==> src/rtl/program_counter.sv <==
// Fetch-stage program counter: registered fetch address with aligned-load enable,
// sequential-address output and misaligned-load pulse. Define PC_TRACE_EN for prev_pc/load_count.
module program_counter #(
   parameter int unsigned      WIDTH        = 32,
   parameter logic [WIDTH-1:0] RESET_VECTOR = '0,
   parameter int unsigned      ALIGN_BITS   = 2,
   parameter int unsigned      INC          = 4
) (
   input  logic             clk,
   input  logic             reset,
   input  logic             pc_write,
   input  logic [WIDTH-1:0] next_pc,
   output logic [WIDTH-1:0] pc,
   output logic [WIDTH-1:0] pc_plus_inc,
   output logic             misalign
`ifdef PC_TRACE_EN
   ,
   output logic [WIDTH-1:0] prev_pc,
   output logic [31:0]      load_count
`endif
);

   // A zero mask turns the alignment check off, so every load is accepted.
   localparam logic [WIDTH-1:0] ALIGN_MASK =
      (ALIGN_BITS == 0) ? '0 : ~({WIDTH{1'b1}} << ALIGN_BITS);

   function automatic logic is_aligned(input logic [WIDTH-1:0] addr);
      return (addr & ALIGN_MASK) == '0;
   endfunction

   function automatic logic [WIDTH-1:0] add_inc(input logic [WIDTH-1:0] addr);
      return addr + WIDTH'(INC);
   endfunction

   logic load_ok;
   logic load_bad;

   // pc_write gates next_pc first so an unknown next_pc cannot reach pc while holding.
   always_comb begin
      load_ok  = 1'b0;
      load_bad = 1'b0;
      if (pc_write) begin
         load_ok  = is_aligned(next_pc);
         load_bad = ~is_aligned(next_pc);
      end
   end

   always_ff @(posedge clk or negedge reset) begin
      if (!reset) begin
         pc       <= RESET_VECTOR;
         misalign <= 1'b0;
      end else begin
         if (load_ok)
            pc <= next_pc;
         misalign <= load_bad;
      end
   end

   assign pc_plus_inc = add_inc(pc);

`ifdef PC_TRACE_EN
   always_ff @(posedge clk or negedge reset) begin
      if (!reset) begin
         prev_pc    <= RESET_VECTOR;
         load_count <= '0;
      end else if (load_ok) begin
         prev_pc <= pc;
         if (load_count != 32'hFFFF_FFFF)
            load_count <= load_count + 32'd1;
      end
   end
`endif

endmodule

==> config.mk <==
export PLATFORM = ihp-sg13g2
export DESIGN_NAME = program_counter
export DESIGN_NICKNAME = d
export VERILOG_FILES = /design/src/rtl/program_counter.sv
export SDC_FILE = /design/constraint.sdc
export NUM_CORES = 1
export LEC_CHECK = 0
export ABC_CLOCK_PERIOD_IN_PS = 1900
export BUFFER_PORTS_ARGS = -buffer_cell sg13g2_buf_1
export CAP_MARGIN = 20
export CORE_UTILIZATION = 50
export DETAILED_ROUTE_END_ITERATION = 6
export PLACE_DENSITY_LB_ADDON = 0.25
export SYNTH_ARGS = -nofsm -noshare
export SYNTH_HDL_FRONTEND = slang
export SYNTH_SLANG_ARGS = --single-unit
export TNS_END_PERCENT = 30
==> constraint.sdc <==
create_clock -name clk -period 1.9 [get_ports clk]
set_input_delay 0.19 -clock clk [delete_from_list [all_inputs] [get_ports clk]]
set_output_delay 0.19 -clock clk [all_outputs]
set_load 0.01 [all_outputs]
==> ihp-sg13g2_excerpts/config.mk <==
# Excerpt of ihp-sg13g2/config.mk
# The design's config.mk overrides what is set with ?=.
export DONT_USE_CELLS += \
sg13g2_lgcp_1 \
sg13g2_sighold \
sg13g2_slgcp_1 \
sg13g2_dfrbp_2
export IO_PLACER_V ?= Metal2
export IO_PLACER_H ?= Metal3
export CORE_MARGIN ?= 17.5
export PLACE_DENSITY ?= 0.65
export MIN_ROUTING_LAYER    ?= Metal2
export MAX_ROUTING_LAYER    ?= Metal5
==> ihp-sg13g2_excerpts/tech.lef <==
# Excerpt of ihp-sg13g2/lef/sg13g2_tech.lef
LAYER Metal1
  TYPE ROUTING ;
  DIRECTION HORIZONTAL ;
  PITCH 0.42 ;
  WIDTH 0.16 ;
END Metal1
LAYER Metal2
  TYPE ROUTING ;
  DIRECTION VERTICAL ;
  PITCH 0.48 ;
  WIDTH 0.20 ;
END Metal2
LAYER Metal3
  TYPE ROUTING ;
  DIRECTION HORIZONTAL ;
  PITCH 0.42 ;
  WIDTH 0.20 ;
END Metal3
LAYER Metal4
  TYPE ROUTING ;
  DIRECTION VERTICAL ;
  PITCH 0.48 ;
  WIDTH 0.20 ;
END Metal4
LAYER Metal5
  TYPE ROUTING ;
  DIRECTION HORIZONTAL ;
  PITCH 0.42 ;
  WIDTH 0.20 ;
END Metal5
# Excerpt of ihp-sg13g2/lef/sg13g2_stdcell.lef
SITE CoreSite
  CLASS CORE ;
  SIZE 0.48 BY 3.78 ;
END CoreSite
==> ihp-sg13g2_excerpts/setRC.tcl <==
# Excerpt of ihp-sg13g2/setRC.tcl
# Resistance in kohm and capacitance in pF, per um of wire. Final timing uses extracted values instead.
set_layer_rc -layer Metal2 -resistance 2.53519E-03 -capacitance 1.69121E-04
set_layer_rc -layer Metal3 -resistance 1.54329E-03 -capacitance 1.82832E-04
set_layer_rc -layer Metal4 -resistance 6.31424E-04 -capacitance 1.66454E-04
set_layer_rc -layer Metal5 -resistance 6.84051E-04 -capacitance 8.57431E-05
set_wire_rc -signal -resistance 2.07259E-03 -capacitance 1.73072E-04
set_wire_rc -clock -resistance 2.48603E-03 -capacitance 1.44812E-04
==> ihp-sg13g2_excerpts/cells.lib <==
/* Parts of the Liberty data used for synthesis and timing (excerpt, values as in the source).
   Cells: for some kinds of gate, the type with the most total area after synthesis of the first
   run. It also covers part of the worst setup path after layout of the first run. Some of that
   path's arcs have their delay table, with only the index points near the path's slews and loads.
   Of an arc's conditions, only those that set its delay on the path are kept. The other tables are
   samples, cut to their first index points. Everything else is left out. */
/* ihp-sg13g2/lib/sg13g2_stdcell_typ_1p20V_25C.lib */
library (sg13g2_stdcell_typ_1p20V_25C) {
  delay_model : table_lookup;
  capacitive_load_unit (1,pf);
  leakage_power_unit : "1pW";
  time_unit : "1ns";
  voltage_unit : "1V";
  input_threshold_pct_fall : 50;
  input_threshold_pct_rise : 50;
  nom_temperature : 25;
  nom_voltage : 1.2;
  output_threshold_pct_fall : 50;
  output_threshold_pct_rise : 50;
  slew_lower_threshold_pct_fall : 20;
  slew_lower_threshold_pct_rise : 20;
  slew_upper_threshold_pct_fall : 80;
  slew_upper_threshold_pct_rise : 80;
  operating_conditions (sg13g2_stdcell_typ_1p20V_25C) {
    process : 1;
    temperature : 25;
    voltage : 1.2;
  }
  lu_table_template (TIMING_DELAY_7x7ds1) {
    variable_1 : input_net_transition;
    variable_2 : total_output_net_capacitance;
  }
  power_lut_template (passive_POWER_7x1ds1) {
    variable_1 : input_transition_time;
  }
  cell (sg13g2_buf_1) {
    area : 7.2576;
    pin (X) {
      direction : "output";
      function : "A";
      timing () {
        related_pin : "A";
        timing_sense : positive_unate;
        timing_type : combinational;
        cell_fall (TIMING_DELAY_7x7ds1) {
          index_1 ("0.0186, 0.0966, 0.174, 0.3294");
          index_2 ("0.001, 0.0234, 0.039");
          values ( \
            "0.0526983, 0.107891, 0.142774", \
            "0.0854813, 0.142136, 0.177085", \
            "0.105421, 0.163464, 0.198522", \
            "0.132725, 0.194589, 0.229552" \
          );
        }
      }
    }
    pin (A) {
      direction : "input";
      capacitance : 0.00226339;
      rise_capacitance : 0.00229273;
      fall_capacitance : 0.00223405;
    }
  }
  cell (sg13g2_dfrbpq_1) {
    area : 48.9888;
    cell_leakage_power : 510.516;
    pin (Q) {
      direction : "output";
      function : "IQ";
      timing () {
        related_pin : "CLK";
        timing_sense : non_unate;
        timing_type : rising_edge;
        cell_rise (TIMING_DELAY_7x7ds1) {
          index_1 ("0.0186, 0.0966, 0.174");
          index_2 ("0.0234, 0.039");
          values ( \
            "0.221556, 0.264872", \
            "0.259702, 0.303134", \
            "0.28525, 0.328671" \
          );
        }
      }
    }
    pin (CLK) {
      direction : "input";
      capacitance : 0.00276968;
      rise_capacitance : 0.00296935;
      fall_capacitance : 0.00253673;
      internal_power () {
        rise_power (passive_POWER_7x1ds1) {
          index_1 ("0.0186, 0.0966, 0.174");
          values ( \
            "0.0110468, 0.0106605, 0.0106869" \
          );
        }
      }
    }
    pin (D) {
      direction : "input";
      capacitance : 0.00141962;
      rise_capacitance : 0.00140953;
      fall_capacitance : 0.00142972;
    }
    pin (RESET_B) {
      direction : "input";
      capacitance : 0.00508666;
      rise_capacitance : 0.00509659;
      fall_capacitance : 0.00507838;
    }
    ff (IQ,IQN) {
      clear : "RESET_B'";
      clocked_on : "CLK";
      next_state : "D";
    }
  }
  cell (sg13g2_mux2_1) {
    area : 18.144;
    cell_leakage_power : 246.339;
    pin (X) {
      direction : "output";
      function : "(!S*A0)+(S*A1)";
    }
    pin (A0) {
      direction : "input";
      capacitance : 0.00278055;
      rise_capacitance : 0.00282301;
      fall_capacitance : 0.00273808;
    }
    pin (A1) {
      direction : "input";
      capacitance : 0.00288461;
      rise_capacitance : 0.0029269;
      fall_capacitance : 0.00284232;
    }
    pin (S) {
      direction : "input";
      capacitance : 0.00505031;
      rise_capacitance : 0.00509659;
      fall_capacitance : 0.00500403;
    }
  }
  cell (sg13g2_nand4_1) {
    area : 10.8864;
    cell_leakage_power : 91.5718;
    pin (Y) {
      direction : "output";
      function : "!(A*B*C*D)";
      timing () {
        related_pin : "B";
        timing_sense : negative_unate;
        timing_type : combinational;
        cell_fall (TIMING_DELAY_7x7ds1) {
          index_1 ("0.0966, 0.174");
          index_2 ("0.001, 0.0234");
          values ( \
            "0.0971045, 0.281225", \
            "0.115536, 0.311595" \
          );
        }
      }
      timing () {
        related_pin : "D";
        timing_sense : negative_unate;
        timing_type : combinational;
        cell_fall (TIMING_DELAY_7x7ds1) {
          index_1 ("0.3294, 0.6408");
          index_2 ("0.001, 0.0234");
          values ( \
            "0.15249, 0.354015", \
            "0.187634, 0.422377" \
          );
        }
      }
    }
    pin (A) {
      direction : "input";
      capacitance : 0.00287103;
      rise_capacitance : 0.00290247;
      fall_capacitance : 0.00283958;
    }
    pin (B) {
      direction : "input";
      capacitance : 0.00301034;
      rise_capacitance : 0.00310698;
      fall_capacitance : 0.00291369;
    }
    pin (C) {
      direction : "input";
      capacitance : 0.00302907;
      rise_capacitance : 0.00313842;
      fall_capacitance : 0.00291972;
    }
    pin (D) {
      direction : "input";
      capacitance : 0.00299934;
      rise_capacitance : 0.00312127;
      fall_capacitance : 0.00287742;
    }
  }
  cell (sg13g2_nor3_1) {
    area : 9.072;
    pin (Y) {
      direction : "output";
      function : "!(A+B+C)";
      timing () {
        related_pin : "B";
        timing_sense : negative_unate;
        timing_type : combinational;
        cell_rise (TIMING_DELAY_7x7ds1) {
          index_1 ("0.0186, 0.0966");
          index_2 ("0.001, 0.0234, 0.039");
          values ( \
            "0.0713288, 0.270165, 0.406929", \
            "0.0964829, 0.298894, 0.436026" \
          );
        }
      }
    }
    pin (A) {
      direction : "input";
      capacitance : 0.00301098;
      rise_capacitance : 0.00297013;
      fall_capacitance : 0.00305182;
    }
    pin (B) {
      direction : "input";
      capacitance : 0.00302226;
      rise_capacitance : 0.00301265;
      fall_capacitance : 0.00303188;
    }
    pin (C) {
      direction : "input";
      capacitance : 0.00289876;
      rise_capacitance : 0.00297618;
      fall_capacitance : 0.00282134;
    }
  }
  cell (sg13g2_xnor2_1) {
    area : 14.5152;
    cell_leakage_power : 194.767;
    pin (Y) {
      direction : "output";
      function : "!(A^B)";
      timing () {
        related_pin : "B";
        timing_sense : positive_unate;
        timing_type : combinational;
        when : "A";
        cell_fall (TIMING_DELAY_7x7ds1) {
          index_1 ("0.0186, 0.0966, 0.174");
          index_2 ("0.001, 0.0234");
          values ( \
            "0.0719399, 0.16319", \
            "0.103958, 0.197621", \
            "0.124748, 0.219568" \
          );
        }
      }
    }
    pin (A) {
      direction : "input";
      capacitance : 0.00562179;
      rise_capacitance : 0.00565498;
      fall_capacitance : 0.0055886;
    }
    pin (B) {
      direction : "input";
      capacitance : 0.00508831;
      rise_capacitance : 0.00510961;
      fall_capacitance : 0.00506701;
    }
  }
}
Use of the excerpt's cells after synthesis of the first run
- cells by type (cell ; number ; total area (µm²)):
    dfrbpq_1 ; 33 ; 1616.6
    mux2_1 ; 29 ; 526.2
    xnor2_1 ; 24 ; 348.4
    nand4_1 ; 10 ; 108.9
    buf_1 ; 6 ; 43.5
    nor3_1 ; 1 ; 9.1
    other types (14) ; 45 ; 466.3
    total ; 148 ; 3119.0

Slew, load and delay along the final worst setup path of the first run
Extracted parasitics: loads include the wires, and delays are computed at the effective capacitance, not at the whole load.
- path kind: reg-to-output
- clock arrival at the launching flip-flop: 0.2153 ns
- arc by arc (cell ; pins ; edge in and out ; wire delay to the input (ns) ; input slew (ns) ; output load (pF) ; arc delay (ns) ; arrival at the output (ns)):
    dfrbpq_1 ; CLK->Q ; rise->rise ; 0.0000 ; 0.0397 ; 0.0275 ; 0.2432 ; 0.4584
    nand4_1 ; B->Y ; rise->fall ; 0.0003 ; 0.1173 ; 0.0127 ; 0.1995 ; 0.6582
    buf_1 ; A->X ; fall->fall ; 0.0002 ; 0.1777 ; 0.0165 ; 0.1462 ; 0.8046
    nor3_1 ; B->Y ; fall->rise ; 0.0001 ; 0.0623 ; 0.0277 ; 0.3240 ; 1.1287
    nand4_1 ; D->Y ; rise->fall ; 0.0004 ; 0.3693 ; 0.0060 ; 0.2032 ; 1.3324
    xnor2_1 ; B->Y ; fall->fall ; 0.0000 ; 0.1226 ; 0.0042 ; 0.1242 ; 1.4566
    buf_1 ; A->X ; fall->fall ; 0.0000 ; 0.0497 ; 0.0131 ; 0.0957 ; 1.5523
- data arrival time: 1.5525 ns
- data required time: 1.7100 ns
- path slack: 0.1575 ns

==> metrics.md, run 1 <==
| Metric | Value |
|---|---|
| Endpoint of the most critical setup path | pc_plus_inc[15] |
| Clock power frac | 18.3% |
| Num CTS Buffers | 9 |
| Metal4 Usage GRT | 0% |
| Data arrival time of the critical path | 1.55 ns |
| Library cell occupying the most area in the post-synthesis netlist | sg13g2_dfrbpq_1 |
| Number of detailed-route iterations in the first pass | 4 |
| Startpoint-to-endpoint class of the critical path | flip-flop to primary output |
| Number of global-route vias before repair | 1532 |
| Mean cell area of the mapped netlist | 21.07 um^2 |
| Max Clk Rate | 0.5739 GHz |
| Commonest register cell after synthesis | sg13g2_dfrbpq_1 |
| Final wirelength | 6749 um |
| Clock sink total | 33 |
| Synth cell count leaders | sg13g2_dfrbpq_1 (33), sg13g2_mux2_1 (29), sg13g2_xnor2_1 (24), sg13g2_nand3_1 (10), sg13g2_nand4_1 (10) |
| Switching power as a share of total power | 23.65% |
| Insertion delay to the later sink of the worst-skew pair | 0.22 ns |
| Cell Rows | 20 |
| Reg2reg end | pc[2]$_DFFE_PN0P_ |
| Maximum root-to-sink buffer count | 2 |
| Remaining global-route overflow | 0 |
| Top cells by area, synth | sg13g2_dfrbpq_1 (52%), sg13g2_mux2_1 (17%), sg13g2_xnor2_1 (11%), sg13g2_nand4_1 (3.5%), sg13g2_nand3_1 (2.9%) |
| Area of the mapped netlist | 3119 um^2 |
| Endpoint type of the worst setup path | primary output |
| Slew at the pin with the worst max-slew slack | 0.3693 ns |
| Overall die height | 114.0 um |
| Total of warnings raised by yosys | 1 |
| Syn Nets | 183 |
| Crit path max fanout | 6 |
| Layer with the highest usage | Metal2 |
| Number of pins with negative max-slew slack in the final report | 0 |
| Routed len/inst | 25.00 um |
| Required @ worst endpoint | 1.71 ns |
| Core Footprint | 5951 um^2 |
| Pins over their fanout limit | 0 |
| Reg2reg start | pc[2]$_DFFE_PN0P_ |
| Setup TNS | 0 ns |
| Reg2Reg Depth | 1 |
| Die area | 12990 um^2 |
| Relative area change from synthesis to final layout | 29.55% |
| Number of nets with antenna violations after routing | 0 |
| Hold crit path type | primary input to flip-flop |
| GR Util Metal2 | 18.55% |
| Number of tap cells inserted | 0 |
| Violation count after the first detailed-routing iteration | 48 |
| Leakage component of the power | 136.6 nW |
| Share of post-route cells with drive strength above 1 | 4.444% |
| Max transition margin | 85.27% |
| Library cell with the highest instance count after synthesis | sg13g2_dfrbpq_1 |
| Final setup slack of the worst path | 0.1575 ns |
| Min Tclk post-route | 1.742 ns |
| Overall track demand over capacity in global routing | 7.411% |
| Antenna violations before repair | 0 |
| Diodes inserted | 0 |
| Combinational power share | 20.2% |
| Worst slack at placement | 0.3414 ns |
| Fraction of the core area covered by cells at the end of the flow | 67.90% |
| Port bufs | 99 |
| Longest individual stage delay on the worst path | 0.32 ns |
| H-tree levels | 3 |
| I/O pin count | 100 |
| Final setup viols | 0 |
| Detail Placement HPWL | 5647 um |
| Number of max-cap violations | 0 |
| Overall via count from detail_route | 1427 |
| Yosys cell types | 20 |
| Final Hold Fails | 0 |
| Die outline width | 114.0 um |
| Nature of the critical path startpoint | flip-flop |
| Clock slew at the register clock pins of the worst setup and hold paths | 0.04 ns |
| Switching component of the power | 0.4525 mW |
| Final weighted congestion of routability-driven global placement | 0.5813 |
| Total chip power | 1.913 mW |
| Slowest stage cell on the critical path | sg13g2_nor3_1 |
| RSZ-0062 raised after global routing | false |
| Critical path startpoint | pc[3]$_DFFE_PN0P_ |
| Total area of multi-input combinational cells | 1415 um^2 |
| Worst reg2reg setup slack | 1.41 ns |
| Flip-flop and latch area | 1617 um^2 |
| Total power density per cell area | 473.5 nW/um^2 |
| Hold_ws | 0.1284 ns |
| Count of filler cells inserted in the layout | 307 |
| Final Skew | 0 ns |
| Clock root buffer | sg13g2_buf_4 |
| DRC viols | 0 |
| Clock tree from TritonCTS | done |
| Layout net count | 300 |
| Largest net degree at the start of global routing | 9 |
| Critical-path cell list | nand4_1, buf_1, nor3_1, nand4_1, xnor2_1, buf_1 |
| IR drop worst, VDD | 7106 uV |
| Part of the Yosys area used for sequential elements | 51.83% |
| Fraction of synthesized cell area taken by the top area cell type | 51.83% |
| Gate count of the mapped netlist | 148 |
| Metal3 Use GR | 11.88% |
| Fraction of the cycle the final worst path needs | 91.71% |
| Design internal power | 1.461 mW |
| Flop and latch count out of synthesis | 33 |
| Global-route wire length before repair | 10430 um |
| Initial core utilization | 52.41% |
| Portion of total power attributed to sequential cells | 61.5% |
| Result of the run | finished clean |
| Mean number of vias per cell | 5.285 |
[routing by layer]
layer | up-vias | routed length (um) | share of wire, %
Metal5 | - | 0 | 0
Metal1 | 783 | - | -
Metal4 | 0 | 58 | 0.86
Metal2 | 635 | 3602 | 53
Metal3 | 9 | 3088 | 46
[repair_timing]
| item | 4_1_cts | 5_1_grt |
|---|---|---|
| endpoints found under the setup margin | 0 | 7 |
| setup buffers | 0 | 3 |
| hold buffers | 0 | 0 |
| resized for setup | 0 | 0 |
[per-stage QoR]
step                      cells  instance area [um^2]
final                       270                  4041
after global routing        270                  4041
after detailed placement    251                  3848
after floorplan             148                  3119
after CTS                   267                  4017
after global placement      251                  3848
[cells in the final DEF (no fill, tap or decap)]
cell type,instances
sg13g2_nand4_1,10
sg13g2_xnor2_1,24
sg13g2_and2_1,7
sg13g2_nand3_1,10
sg13g2_buf_1,113
sg13g2_mux2_2,1
sg13g2_nor4_1,1
sg13g2_and3_1,2
sg13g2_nor2_1,2
sg13g2_nor4_2,1
sg13g2_xor2_1,5
sg13g2_nand2_1,9
sg13g2_nor3_1,1
sg13g2_and4_1,2
sg13g2_mux2_1,29
sg13g2_nor2b_1,1
sg13g2_buf_4,9
sg13g2_inv_1,9
sg13g2_buf_2,1
sg13g2_dfrbpq_1,33
[registers in the layout, summed over array words and instances, names as in the netlist]
name	cells
misalign	1
pc	32
[area by class of cell]
type / instances / share of cell area (%)
clock buffers: 9 / 3.233
repair buffers: 114 / 20.52
clock inverters: 7 / 0.9430
multi-input cells: 105 / 35.02
inverters: 2 / 0.2694
flip-flops and latches: 33 / 40.01
[critical path: cells and delay by family, from the launching register on]
family        cells  cell delay (ns)
simple gates      3             0.72
flops             1             0.24
buf+inv           2             0.25
xor+xnor          1             0.12
[logic make-up (layout without fill, tap and decap cells)]
family	count (synthesis)	count (layout)	share of synthesized area (%)
mux	30	30	17.51
simple gates	46	46	14.37
buf+inv	10	132	2.792
flops	33	33	51.83
xor+xnor	29	29	13.50
[worst min-delay path by stage]
stage / end / slack, ns / startpoint / cells past startpoint
after floorplan: misalign$_DFF_PN0_ / 0.28 / pc_write / 1
after global placement: pc[1]$_DFFE_PN0P_ / 0.27 / pc[1]$_DFFE_PN0P_ / 1
after detailed placement: pc[0]$_DFFE_PN0P_ / 0.28 / pc[0]$_DFFE_PN0P_ / 1
after CTS: misalign$_DFF_PN0_ / 0.12 / pc_write / 2
after global routing: misalign$_DFF_PN0_ / 0.12 / pc_write / 2
final: misalign$_DFF_PN0_ / 0.13 / pc_write / 2
[power by group through the flow]
stage | clock network [mW] | registers (mW) | logic [mW]
after floorplan | 0 | 1.19 | 0.186
after global placement | 0 | 1.18 | 0.393
after detailed placement | 0 | 1.19 | 0.392
after CTS | 0.359 | 1.18 | 0.395
after global routing | 0.391 | 1.20 | 0.428
final | 0.350 | 1.18 | 0.386
(Power assumes the default switching activity.)
==> run 2, diff against run 1 <==
Settings changed: PLACE_DENSITY_LB_ADDON 0.25 to 0.15.
==> metrics.md, run 2 (synthesized netlist as in run 1, its figures left out) <==
| Metric | Value |
|---|---|
| Count of cells resized by post-cts repair | 0 (unchanged) |
| Metal4 routed WL | 16 um (-72%) |
| Cell family contributing the most delay on the critical path | simple AND/OR/NAND/NOR gates |
| Design internal power | 1.461 mW (about the same) |
| I/O pin count | 100 (unchanged) |
| Number of pins with negative max-slew slack in the final report | 0 (unchanged) |
| Largest reg by FF count | pc |
| Detail Placement HPWL | 5593 um (-0.95%) |
| Clock slew at the register clock pins of the worst setup and hold paths | 0.04 ns (about the same) |
| Share of post-route cells with drive strength above 1 | 5.147% (+0.70 points) |
| Layout net count | 302 (+0.67%) |
| Die outline width | 114.0 um (unchanged) |
| Total power density per cell area | 473.6 nW/um^2 (about the same) |
| Overall via count from detail_route | 1419 (-0.56%) |
| Hold crit path type | primary input to flip-flop |
| Number of max-cap violations | 0 (unchanged) |
| Startpoint-to-endpoint class of the critical path | flip-flop to primary output |
| Critical-path cell list | nand4_1, buf_2, nor4_2, buf_1, nand4_1, xnor2_1, buf_1 |
| Die area | 12990 um^2 (unchanged) |
| Leading registers by flop count | pc x32, misalign x1 |
| Worst reg2reg setup slack | 1.41 ns (about the same) |
| Initial core utilization | 52.41% (unchanged) |
| Endpoint type of the worst setup path | primary output |
| Longest individual stage delay on the worst path | 0.25 ns (-0.07 ns) |
| Max Clk Rate | 0.5689 GHz (-0.87%) |
| Most frequent cells in the layout | sg13g2_buf_1 (113), sg13g2_dfrbpq_1 (33), sg13g2_mux2_1 (29) |
| Worst path buffer plus inverter count | 3 (+1) |
| Final Skew | 0 ns (unchanged) |
| Max transition margin | 85.64% (+0.37 points) |
| Total area of multi-input combinational cells | 1415 um^2 (unchanged) |
| H-tree levels | 3 (unchanged) |
| Num CTS Buffers | 9 (unchanged) |
| Fraction of the cycle the final worst path needs | 92.51% (+0.80 points) |
| IR drop worst, VDD | 3393 uV (-52%) |
| Overall track demand over capacity in global routing | 7.419% (+0.0081 points) |
| Slew at the pin with the worst max-slew slack | 0.3601 ns (-0.009181 ns) |
| Leakage component of the power | 141.3 nW (+3.4%) |
| Fraction of the core area covered by cells at the end of the flow | 68.20% (+0.30 points) |
| Required @ worst endpoint | 1.71 ns (about the same) |
| Slowest stage cell on the critical path | sg13g2_dfrbpq_1 |
| Portion of total power attributed to sequential cells | 61.1% (-0.4 points) |
| Overall die height | 114.0 um (unchanged) |
| Final weighted congestion of routability-driven global placement | 0.5650 (-2.8%) |
| WL Metal3 | 3080 um (-0.26%) |
| Relative area change from synthesis to final layout | 30.13% |
| Number of cells on the critical path | 7 (+1) |
| Pins over their fanout limit | 0 (unchanged) |
| Global-route wire length before repair | 10410 um (-0.20%) |
| Crit path max fanout | 8 (+2) |
| Post-Place Cell Area | 3836 um^2 (-0.33%) |
| Count of filler cells inserted in the layout | 293 (-4.6%) |
| Port bufs | 99 (unchanged) |
| Hold_ws | 0.1289 ns (+0.0004900 ns) |
| Metal2 wire length | 3606 um (+0.11%) |
| Core Footprint | 5951 um^2 (unchanged) |
| Clock root buffer | sg13g2_buf_4 |
| Setup TNS | 0 ns (unchanged) |
| Result of the run | finished clean |
| Clock tree from TritonCTS | done |
| Antenna violations before repair | 0 (unchanged) |
| Diodes inserted | 0 (unchanged) |
| Routed len/inst | 24.65 um (-1.4%) |
| DRC viols | 0 (unchanged) |
| Number of detailed-route iterations in the first pass | 4 (unchanged) |
| Mean number of vias per cell | 5.217 (-1.3%) |
| Final setup viols | 0 (unchanged) |
| Nature of the critical path startpoint | flip-flop |
| Number of global-route vias before repair | 1579 (+3.1%) |
| Critical path startpoint | pc[7]$_DFFE_PN0P_ |
| Number of tap cells inserted | 0 (unchanged) |
| Final Hold Fails | 0 (unchanged) |
| CTS Hold Bufs | 0 (unchanged) |
| Largest register FFs | 32 (unchanged) |
| Commonest non-fill, non-tap cell in the layout | sg13g2_buf_1 |
| Flip-flop and latch area | 1617 um^2 (unchanged) |
| Reg2reg start | pc[2]$_DFFE_PN0P_ |
| Clock sink total | 33 (unchanged) |
| Largest net degree at the start of global routing | 9 (unchanged) |
| Switching power as a share of total power | 23.98% (+0.33 points) |
| Endpoint of the most critical setup path | pc_plus_inc[30] |
| Cell Rows | 20 (unchanged) |
| Remaining global-route overflow | 0 (unchanged) |
| Maximum root-to-sink buffer count | 2 (unchanged) |
| Reg2reg end | pc[2]$_DFFE_PN0P_ |
| Combinational power share | 20.2% (about the same) |
| Reg2Reg Depth | 1 (unchanged) |
| Insertion delay to the later sink of the worst-skew pair | 0.22 ns (about the same) |
| Final wirelength | 6704 um (-0.67%) |
| Finished layout cell area | 4059 um^2 (+0.45%) |
| Min Tclk post-route | 1.758 ns (+0.01521 ns) |
| Switching component of the power | 0.4610 mW (+1.9%) |
| Violation count after the first detailed-routing iteration | 77 (+60%) |
| Number of nets with antenna violations after routing | 0 (unchanged) |
| Clock power frac | 18.7% (+0.4 points) |
| Data arrival time of the critical path | 1.57 ns (+0.02 ns) |
[run 2: final cells by class]
type                            instances  share of cell area (%)
Timing Repair Buffer                  116                   20.88
Clock buffer                            9                   3.219
Sequential cell                        33                   39.83
Inverter                                2                  0.2682
Clock inverter                          7                  0.9388
Multi-Input combinational cell        105                   34.87
[run 2: how the worst min path moves through the flow]
stage,slack (ns),to,depth (start not counted),start
after floorplan,0.28,misalign$_DFF_PN0_,1,pc_write
after global placement,0.27,pc[1]$_DFFE_PN0P_,1,pc[1]$_DFFE_PN0P_
after detailed placement,0.27,pc[0]$_DFFE_PN0P_,1,pc[0]$_DFFE_PN0P_
after CTS,0.12,misalign$_DFF_PN0_,2,pc_write
after global routing,0.11,misalign$_DFF_PN0_,2,pc_write
final,0.13,misalign$_DFF_PN0_,2,pc_write
[run 2: timing repair]
action                     CTS  global route
pin swaps                    0             2
setup buffers                2             5
cloned                       0             0
setup endpoints to repair    4             8
[run 2: power groups by stage]
stage	logic [mW]	clock network (mW)	registers (mW)
global placement	0.389	0	1.18
global route	0.429	0.400	1.19
CTS	0.396	0.363	1.18
detailed placement	0.392	0	1.19
finish	0.388	0.359	1.18
floorplan	0.186	0	1.19
[run 2: stage by stage]
| stage | instances | power (mW) | setup slack (ns) |
|---|---|---|---|
| 2_1_floorplan | 148 | 1.378 | 0.5509 |
| 3_3_place_gp | 249 | 1.572 | 0.3115 |
| 3_5_place_dp | 249 | 1.578 | 0.2060 |
| 4_1_cts | 267 | 1.935 | 0.03321 |
| 5_1_grt | 272 | 2.021 | -0.003247 |
| 6_report | 272 | 1.922 | 0.1423 |
[run 2: layer usage]
| layer | GRT usage [%] | vias up | share of wire (%) |
|---|---|---|---|
| Metal5 | 0 | - | 0 |
| Metal4 | 0 | 0 | 0.24 |
| Metal3 | 11.93 | 4 | 46 |
| Metal2 | 18.51 | 628 | 54 |
| Metal1 | - | 787 | - |
==> run 3, diff against run 2 <==
Settings changed: CORE_UTILIZATION 50 to 40.
==> metrics.md, run 3 (synthesized netlist as in run 1, its figures left out) <==
| Metric | Value |
|---|---|
| Switching power as a share of total power | 24.01% (+0.031 points) |
| Initial core utilization | 42.70% (-9.7 points) |
| Worst reg2reg setup slack | 1.38 ns (-0.03 ns) |
| Min Tclk post-route | 1.670 ns (-0.08741 ns) |
| Relative area change from synthesis to final layout | 29.26% |
| Setup TNS | 0 ns (unchanged) |
| Clock root buffer | sg13g2_buf_4 |
| Number of max-cap violations | 0 (unchanged) |
| Clock slew at the register clock pins of the worst setup and hold paths | 0.04 ns (about the same) |
| Combinational power share | 20.2% (about the same) |
| Diodes inserted | 0 (unchanged) |
| Largest register FFs | 32 (unchanged) |
| CTS Hold Bufs | 0 (unchanged) |
| Routed len/inst | 26.63 um (+8.0%) |
| Largest reg by FF count | pc |
| Number of global-route vias before repair | 1503 (-4.8%) |
| Clock tree from TritonCTS | done |
| Remaining global-route overflow | 0 (unchanged) |
| Overall track demand over capacity in global routing | 6.514% (-0.91 points) |
| Number of detailed-route iterations in the first pass | 4 (unchanged) |
| Cell Rows | 22 (+10%) |
| Final setup viols | 0 (unchanged) |
| Nature of the critical path startpoint | flip-flop |
| Portion of total power attributed to sequential cells | 61.3% (+0.2 points) |
| Hold crit path type | primary input to flip-flop |
| Final Skew | 0 ns (unchanged) |
| IR drop worst, VDD | 7468 uV (+120%) |
| Maximum root-to-sink buffer count | 2 (unchanged) |
| Detail Placement HPWL | 5734 um (+2.5%) |
| Number of pins with negative max-slew slack in the final report | 0 (unchanged) |
| Slew at the pin with the worst max-slew slack | 0.3534 ns (-0.006685 ns) |
| Overall die height | 123.3 um (+8.2%) |
| Die outline width | 123.3 um (+8.2%) |
| Endpoint type of the worst setup path | primary output |
| Number of nets with antenna violations after routing | 0 (unchanged) |
| Startpoint-to-endpoint class of the critical path | flip-flop to primary output |
| Clock sink total | 33 (unchanged) |
| Violation count after the first detailed-routing iteration | 74 (-3.9%) |
| Die area | 15200 um^2 (+17%) |
| Final weighted congestion of routability-driven global placement | 0.5718 (+1.2%) |
| Layout net count | 298 (-1.3%) |
| Global-route wire length before repair | 10760 um (+3.3%) |
| Result of the run | finished clean |
| Data arrival time of the critical path | 1.48 ns (-0.09 ns) |
| Core Footprint | 7305 um^2 (+23%) |
| Fraction of the cycle the final worst path needs | 87.91% (-4.6 points) |
| Port bufs | 99 (unchanged) |
| Pins over their fanout limit | 0 (unchanged) |
| Overall via count from detail_route | 1384 (-2.5%) |
| Num CTS Buffers | 9 (unchanged) |
| Most frequent cells in the layout | sg13g2_buf_1 (111), sg13g2_dfrbpq_1 (33), sg13g2_mux2_1 (29) |
| Final Hold Fails | 0 (unchanged) |
| Leakage component of the power | 218.4 nW (+55%) |
| Number of tap cells inserted | 0 (unchanged) |
| Leading registers by flop count | pc x32, misalign x1 |
| Max Clk Rate | 0.5987 GHz (+5.2%) |
| Crit path max fanout | 7 (-1) |
| Share of post-route cells with drive strength above 1 | 4.478% (-0.67 points) |
| Switching component of the power | 0.4616 mW (+0.12%) |
| I/O pin count | 100 (unchanged) |
| Count of filler cells inserted in the layout | 435 (+48%) |
| Clock power frac | 18.5% (-0.2 points) |
| DRC viols | 0 (unchanged) |
| Fraction of the core area covered by cells at the end of the flow | 55.19% (-13 points) |
| Total power density per cell area | 476.8 nW/um^2 (+0.67%) |
| Insertion delay to the later sink of the worst-skew pair | 0.22 ns (about the same) |
| Final wirelength | 7136 um (+6.4%) |
| Commonest non-fill, non-tap cell in the layout | sg13g2_buf_1 |
| H-tree levels | 3 (unchanged) |
| Mean number of vias per cell | 5.164 (-1.0%) |
| Antenna violations before repair | 0 (unchanged) |
| Required @ worst endpoint | 1.71 ns (about the same) |
| Max transition margin | 85.91% (+0.27 points) |
| Count of cells resized by post-cts repair | 0 (unchanged) |
| RSZ-0062 raised after global routing | false |
| Design internal power | 1.460 mW (about the same) |
| Largest net degree at the start of global routing | 9 (unchanged) |
[run 3: routing by layer]
metal | global-route usage (%) | share of wire [%] | wire length [um]
Metal2 | 16.93 | 57 | 4071
Metal3 | 10.00 | 42 | 3005
Metal4 | 0 | 0.83 | 59
Metal5 | 0 | 0 | 0
[run 3: worst max-delay path, stage by stage (launching register included)]
cell	delay [ns]
sg13g2_dfrbpq_1	0.25
sg13g2_nand4_1	0.14
sg13g2_buf_4	0.11
sg13g2_nor4_2	0.18
sg13g2_buf_1	0.17
sg13g2_nand4_1	0.16
sg13g2_xnor2_1	0.12
sg13g2_buf_1	0.12
[run 3: timing repair]
action / 4_1_cts / 5_1_grt
setup endpoints to repair: 0 / 5
setup buffers: 0 / 2
hold endpoints to repair: 0 / 0
[run 3: metrics by stage]
stage | hold WS, ns | power (mW) | area [um^2] | setup slack [ns] | instances
4_1_cts | 0.1060 | 1.947 | 4010 | 0.08763 | 266
2_1_floorplan | 0.2801 | 1.378 | 3119 | 0.5509 | 148
5_1_grt | 0.1020 | 2.026 | 4032 | 0.05374 | 268
3_5_place_dp | 0.2782 | 1.585 | 3841 | 0.3377 | 250
3_3_place_gp | 0.2762 | 1.578 | 3841 | 0.3829 | 250
6_report | 0.1173 | 1.922 | 4032 | 0.2297 | 268
[run 3: worst paths after layout]
path / startpoint / end / depth (start not counted)
setup / recovery: pc[2]$_DFFE_PN0P_ / pc_plus_inc[24] / 7
hold / removal: pc_write / misalign$_DFF_PN0_ / 2
setup reg to reg: pc[19]$_DFFE_PN0P_ / pc[19]$_DFFE_PN0P_ / 1
hold reg to reg: pc[1]$_DFFE_PN0P_ / pc[1]$_DFFE_PN0P_ / 1
max in group asynchronous: reset / pc[29]$_DFFE_PN0P_ / 3
min in group asynchronous: reset / misalign$_DFF_PN0_ / 1
[run 3: cell type report]
class / instances / area [um^2] / area share, %
flip-flops and latches: 33 / 1617 / 40.10
multi-input cells: 105 / 1415 / 35.10
repair buffers: 112 / 820.1 / 20.34
clock buffers: 9 / 130.6 / 3.240
clock inverters: 7 / 38.10 / 0.9451
inverters: 2 / 10.89 / 0.2700
[run 3: power groups by stage]
stage	Sequential [mW]	Clock, mW	Combinational [mW]
CTS	1.18	0.368	0.398
floorplan	1.19	0	0.186
finish	1.18	0.356	0.387
global route	1.20	0.398	0.433
detailed placement	1.19	0	0.395
global placement	1.18	0	0.394
